## src/rtl/mc_route_split_if.sv

```systemverilog
// Request and route-beat bundle between the VC buffer head, the route/split stage and the switch allocator.
// Widths follow the mesh size so the stage and its neighbours agree on NODES and AW.
interface mc_route_split_if #(
    parameter int XSIZE = 5,
    parameter int YSIZE = 4
);
    localparam int NODES = XSIZE * YSIZE;
    localparam int AW    = $clog2(NODES);

    logic             in_valid;
    logic             in_ready;
    logic             in_um_type;
    logic [AW-1:0]    in_addr0;
    logic [NODES-1:0] in_addr1;
    logic             out_valid;
    logic             out_ready;
    logic [2:0]       out_port;
    logic [NODES-1:0] out_dests;
    logic             out_um_type;
    logic             out_last;
    logic             out_err;

    modport master (
        output in_valid, in_um_type, in_addr0, in_addr1, out_ready,
        input  in_ready, out_valid, out_port, out_dests, out_um_type, out_last, out_err
    );

    modport slave (
        input  in_valid, in_um_type, in_addr0, in_addr1, out_ready,
        output in_ready, out_valid, out_port, out_dests, out_um_type, out_last, out_err
    );
endinterface

```

## src/rtl/mc_route_split.sv

```systemverilog
// Route compute and multicast split: groups a head flit's destinations by output port
// (XY or YX dimension order) and emits one route beat per non-empty port, lowest port first.
module mc_route_split #(
    parameter int XSIZE   = 5,
    parameter int YSIZE   = 4,
    parameter int MY_XPOS = 0,
    parameter int MY_YPOS = 0,
    parameter int ROUTING = 0
) (
    input  logic            clk,
    input  logic            rst,
    mc_route_split_if.slave bus
);
    localparam int NODES = XSIZE * YSIZE;
    localparam int AW    = $clog2(NODES);

    typedef enum logic {IDLE, EMIT} state_t;

    // Port numbering: 0 Local, 1 East, 2 West, 3 North, 4 South.
    function automatic logic [2:0] port_of(input int x, input int y);
        logic [2:0] p;
        p = 3'd0;
        if (ROUTING == 0) begin
            if (x != MY_XPOS)      p = (x > MY_XPOS) ? 3'd1 : 3'd2;
            else if (y != MY_YPOS) p = (y > MY_YPOS) ? 3'd3 : 3'd4;
        end else begin
            if (y != MY_YPOS)      p = (y > MY_YPOS) ? 3'd3 : 3'd4;
            else if (x != MY_XPOS) p = (x > MY_XPOS) ? 3'd1 : 3'd2;
        end
        return p;
    endfunction

    logic [2:0] port_tab [NODES];

    genvar gi;
    generate
        for (gi = 0; gi < NODES; gi++) begin : g_tab
            assign port_tab[gi] = port_of(gi / YSIZE, gi % YSIZE);
        end
    endgenerate

    state_t                  state_q, state_d;
    logic [4:0][NODES-1:0]   mask_q, mask_d;
    logic                    um_q, um_d;
    logic                    err_q, err_d;

    logic [NODES-1:0]        req_mask;
    logic [4:0][NODES-1:0]   cap_mask;
    logic [4:0]              nonempty;
    logic [4:0]              rest;
    logic [2:0]              sel;
    logic                    found;
    logic                    is_last;

    // Unicast becomes a one-hot mask; an out-of-range address matches no bit and yields zero.
    always_comb begin
        req_mask = '0;
        cap_mask = '0;
        for (int i = 0; i < NODES; i++) begin
            if (bus.in_um_type) req_mask[i] = bus.in_addr1[i];
            else                req_mask[i] = (bus.in_addr0 == AW'(i));
        end
        for (int p = 0; p < 5; p++) begin
            for (int i = 0; i < NODES; i++) begin
                cap_mask[p][i] = req_mask[i] && (port_tab[i] == 3'(p));
            end
        end
    end

    always_comb begin
        sel   = 3'd0;
        found = 1'b0;
        for (int p = 0; p < 5; p++) begin
            nonempty[p] = |mask_q[p];
        end
        for (int p = 0; p < 5; p++) begin
            if (!found && nonempty[p]) begin
                sel   = 3'(p);
                found = 1'b1;
            end
        end
        rest    = nonempty & ~(5'b00001 << sel);
        is_last = found && (rest == 5'b00000);
    end

    always_comb begin
        state_d = state_q;
        mask_d  = mask_q;
        um_d    = um_q;
        err_d   = 1'b0;
        case (state_q)
            IDLE: begin
                if (bus.in_valid) begin
                    if (|req_mask) begin
                        mask_d  = cap_mask;
                        um_d    = bus.in_um_type;
                        state_d = EMIT;
                    end else begin
                        err_d = 1'b1;
                    end
                end
            end
            EMIT: begin
                if (bus.out_ready) begin
                    mask_d[sel] = '0;
                    if (is_last) state_d = IDLE;
                end
            end
            default: state_d = IDLE;
        endcase
    end

    always_ff @(posedge clk) begin
        if (rst) begin
            state_q <= IDLE;
            mask_q  <= '0;
            um_q    <= 1'b0;
            err_q   <= 1'b0;
        end else begin
            state_q <= state_d;
            mask_q  <= mask_d;
            um_q    <= um_d;
            err_q   <= err_d;
        end
    end

    // Outputs come from flops only; reset masks them so nothing leaks out during the reset cycle.
    always_comb begin
        bus.in_ready    = (state_q == IDLE) && !rst;
        bus.out_valid   = (state_q == EMIT) && !rst;
        bus.out_port    = rst ? 3'd0 : sel;
        bus.out_dests   = rst ? '0 : mask_q[sel];
        bus.out_um_type = um_q && !rst;
        bus.out_last    = (state_q == EMIT) && is_last && !rst;
        bus.out_err     = err_q && !rst;
    end
endmodule

```

## src/flat_wrapper.sv

```systemverilog
// flat-port wrapper written by rule: the top's interface ports become plain ports
module mc_route_split_flat 
#(
    parameter int XSIZE   = 5,
    parameter int YSIZE   = 4,
    parameter int MY_XPOS = 0,
    parameter int MY_YPOS = 0,
    parameter int ROUTING = 0
)
  (clk, rst, bus_in_valid, bus_in_um_type, bus_in_addr0, bus_in_addr1, bus_out_ready, bus_in_ready, bus_out_valid, bus_out_port, bus_out_dests, bus_out_um_type, bus_out_last, bus_out_err);
  mc_route_split_if #(.XSIZE(XSIZE), .YSIZE(YSIZE)) bus_i ();
  input  logic clk;
  input  logic rst;
  input wire logic [$bits(bus_i.in_valid)-1:0] bus_in_valid;
  input wire logic [$bits(bus_i.in_um_type)-1:0] bus_in_um_type;
  input wire logic [$bits(bus_i.in_addr0)-1:0] bus_in_addr0;
  input wire logic [$bits(bus_i.in_addr1)-1:0] bus_in_addr1;
  input wire logic [$bits(bus_i.out_ready)-1:0] bus_out_ready;
  output wire logic [$bits(bus_i.in_ready)-1:0] bus_in_ready;
  output wire logic [$bits(bus_i.out_valid)-1:0] bus_out_valid;
  output wire logic [$bits(bus_i.out_port)-1:0] bus_out_port;
  output wire logic [$bits(bus_i.out_dests)-1:0] bus_out_dests;
  output wire logic [$bits(bus_i.out_um_type)-1:0] bus_out_um_type;
  output wire logic [$bits(bus_i.out_last)-1:0] bus_out_last;
  output wire logic [$bits(bus_i.out_err)-1:0] bus_out_err;
  assign bus_i.in_valid = bus_in_valid;
  assign bus_i.in_um_type = bus_in_um_type;
  assign bus_i.in_addr0 = bus_in_addr0;
  assign bus_i.in_addr1 = bus_in_addr1;
  assign bus_i.out_ready = bus_out_ready;
  assign bus_in_ready = bus_i.in_ready;
  assign bus_out_valid = bus_i.out_valid;
  assign bus_out_port = bus_i.out_port;
  assign bus_out_dests = bus_i.out_dests;
  assign bus_out_um_type = bus_i.out_um_type;
  assign bus_out_last = bus_i.out_last;
  assign bus_out_err = bus_i.out_err;
  mc_route_split #(.XSIZE(XSIZE), .YSIZE(YSIZE), .MY_XPOS(MY_XPOS), .MY_YPOS(MY_YPOS), .ROUTING(ROUTING)) u_core (.clk(clk), .rst(rst), .bus(bus_i));
endmodule
```

## config.mk

```make
export PLATFORM = asap7
export DESIGN_NAME = mc_route_split_flat
export DESIGN_NICKNAME = d
export VERILOG_FILES = /design/src/rtl/mc_route_split_if.sv /design/src/rtl/mc_route_split.sv /design/src/flat_wrapper.sv
export SDC_FILE = /design/constraint.sdc
export NUM_CORES = 1
export LEC_CHECK = 0
export BUFFER_PORTS_ARGS = -buffer_cell BUFx2_ASAP7_75t_R
export CAP_MARGIN = 20
export CORE_ASPECT_RATIO = 1.4
export CORE_MARGIN = 0.5
export CORE_UTILIZATION = 50
export CORNER = TC
export CTS_CLUSTER_SIZE = 40
export DETAILED_ROUTE_END_ITERATION = 7
export GPL_TIMING_DRIVEN = 0
export PLACE_DENSITY = 0.82
export RECOVER_POWER = 100
export SLEW_MARGIN = 20
export SYNTH_ARGS = -nofsm -noshare
export SYNTH_HDL_FRONTEND = slang
export SYNTH_SLANG_ARGS = --single-unit
```

## constraint.sdc

```tcl
# times in ps, capacitances in fF
create_clock -name clk -period 920 [get_ports clk]
set_input_delay 46 -clock clk [delete_from_list [all_inputs] [get_ports clk]]
set_output_delay 46 -clock clk [all_outputs]
set_load 2 [all_outputs]
```

==> metrics <==
status=completed; Reg power frac=50.1%; Tmin final=between 400 and 500 ps; num ports=58; synthesized cell area=around 60 um^2; Crit path required time=874 ps; fraction of layout cells with a size suffix above 1=34.7%; Via density=7.47; routability cong.=0.619; Horiz. Die Dim=10.3 um; Max Slew Vio Count=0; FMAX=2.10 GHz; max cap viols=0; post-cts sizing count=0; Synth Area per Inst=0.137 um^2; Worst setup EP type=output pin; post-synth top area share=about two fifths; cell taking the most area after synthesis=DFFHQNx1; hold path cells=3; first-pass GRT wire length=2030 um; post-synthesis cell count=440; complex-gate fraction of the synthesized area=21.6%; synth-to-layout area growth=13.5%; setup bufs post-CTS=0; Post-synth top cells=99 x NOR2x1, 84 x DFFHQNx1, 33 x OA21x2; Clk pwr share=31.7%; YS warnings=1; number of port buffers=54; slew of the pin with the lowest slew margin=105 ps; hold_sp=bus_out_ready; Sw Ratio=approximately 28%; Final Setup Violations=0; Iter 0 DRT Violations=95; post-route ant nets=0; Arr. time, crit path=430 ps; Starting Density=50.5%; CTS sink count=84; Net Sw Power=0.0612 mW; setup_tns=0 ps; synthesis-stage register bit count=between 80 and 90; register area share after synthesis=40.6%; Final Skew=4.84 ps; worst r2r dst=u_core.mask_q[72]; WHS Endpoint=u_core.state_q; Routed WL per cell=2.12 um; Nets=535; GRT overflow=0; DRC=0; CTS buffer count=9; final worst setup slack=444 ps; CTS tree=done; hold crit path type=in2reg; final wirelength=~1300 um; Logic pwr share=18.2%; Adder-Cell Fraction of Synth Area=0%; DIE AREA=~140 um^2; XOR/XNOR Fraction of Synth Area=0.531%; simple-gate portion of the synthesized area=32.1%; Pre-Repair DR Iteration Count=4; relative slew slack=67.2%; hold buffers post-CTS=0; pre-CTS worst setup slack=520 ps; H-tree Lvls=3; distinct cell type count after synthesis=34; Critical Path Source Type=register; Core Box Area=around 120 um^2; main flop type after synthesis=DFFHQNx1; final hold vios=0; crit path kind=reg2out; RSZ-0062 raised after global routing=no; largest family of logic cells by synthesized area=simple AND/OR/NAND/NOR gates; top post-synthesis cells by area=DFFHQNx1 41%, NOR2x1 14%, AO32x1 6.2%; clock slew at reported path FFs=26 ps; pin count of the biggest net entering global routing=14; Vias=about 4,500; Rows=48; Pleak=59.7 nW; Die Y-Extent=14.0 um; Async SR Flop Fraction=0%; Mapped Nets=470; worst vdd ir=~0.9 mV; period utilization=between 50 and 60%; DP HPWL=roughly 1000 um; diodes inserted=0; Total GRT Usage=between 10 and 15%; most frequent cell after synthesis=NOR2x1; fill count=between 600 and 700; Layout Utilization=57.3%; reg2reg setup slack=489 ps; Pwr Density=3240 nW/um^2; vias in the first global route=about 4,400; reg2reg path depth=10; Int Pwr=0.161 mW; CP max FO=10; r2r startpoint=u_core.mask_q[24]; Root Driver=BUFx4; CTS max path bufs=2; clock latency on the worst-skew pair=65 ps
-- final cells by class --
cell class | count | area (um^2) | area share [%]
Buffer | 30 | 2.32 | 3.38
Timing Repair Buffer | 54 | 3.94 | 5.74
Tap cell | 96 | 2.80 | 4.08
Sequential cell | 84 | 24.5 | 35.7
Clock inverter | 2 | 0.146 | 0.213
Multi-Input combinational cell | 314 | 32.6 | 47.6
Clock buffer | 14 | 1.72 | 2.51
Inverter | 12 | 0.525 | 0.765
-- layout by cell type, fill, tap and decap left out, drive strengths merged, types with 2 or more instances in the layout --
cell      n
NOR2    110
BUF      98
DFFHQN   84
OA21     33
AO32     32
AND4     20
AND3     17
INV      14
AND5     12
AND2     12
NAND2    11
OR3      10
OA222    10
AO21      8
OR4       5
OAI22     5
OA22      4
AOI21     4
OR5       3
OR2       3
OA211     3
OAI21     3
AOI211    2
AOI22     2
-- power by group through the flow --
stage | Sequential [mW] | Combinational (mW) | Clock, mW
after global routing | 0.111 | 0.0418 | 0.0738
after global placement | 0.116 | 0.0407 | 0
final | 0.111 | 0.0404 | 0.0705
after floorplan | 0.116 | 0.0331 | 0
after CTS | 0.111 | 0.0412 | 0.0708
after detailed placement | 0.116 | 0.0410 | 0
-- state kept, by name (all words and copies together) (netlist names) --
register,flops
u_core.mask_q,81
u_core.err_q,1
u_core.state_q,1
u_core.um_q,1
-- critical path, stage by stage, from the launching register on --
cell and delay [ps]:
DFFHQNx1 70, AND4x1 36, AND5x1 46, NAND2x1 22, OR4x1 39, BUFx2 35
BUFx2 46, OAI22x1 22, OA21x2 26, BUFx2 20
-- stage by stage --
stage / hold WS, ps / area, um^2 / cells / power (mW)
finish: 15.4 / 68.6 / 606 / 0.222
global route: 13.4 / 68.6 / 606 / 0.227
CTS: 15.2 / 69.0 / 606 / 0.223
detailed placement: 57.5 / 67.1 / 590 / 0.157
global placement: 57.1 / 67.1 / 590 / 0.157
floorplan: 54.6 / 60.4 / 440 / 0.149
-- layer usage --
metal	part of all wire [%]	routed length (um)	global-route usage (%)	vias to the layer above
M7	0	0	0	-
M6	0	0	0	0
M5	5.0	64	5.18	0
M4	7.4	95	1.74	62
M3	54	695	24.7	315
M2	33	429	21.3	2396
M1	-	-	-	1756
-- worst max-delay path by stage --
stage	to	from	cells past startpoint	slack (ps)
final	bus_out_dests[11]	u_core.mask_q[24]	9	444
after global routing	bus_out_dests[8]	u_core.mask_q[79]	9	433
after CTS	bus_out_dests[5]	u_core.mask_q[79]	9	446
after detailed placement	bus_out_dests[5]	u_core.mask_q[79]	9	520
after global placement	bus_out_dests[8]	u_core.mask_q[79]	9	520
after floorplan	bus_out_dests[0]	u_core.mask_q[22]	8	563
-- cells by family after synthesis --
family                    count (synthesis)
AOI/OAI and AO/OA                       108
xor gates and xnor gates                  2
buffers and inverters                    42
DFF                                      84
and+or+nand+nor                         204
No activity file was read; power rests on OpenSTA's default activity.
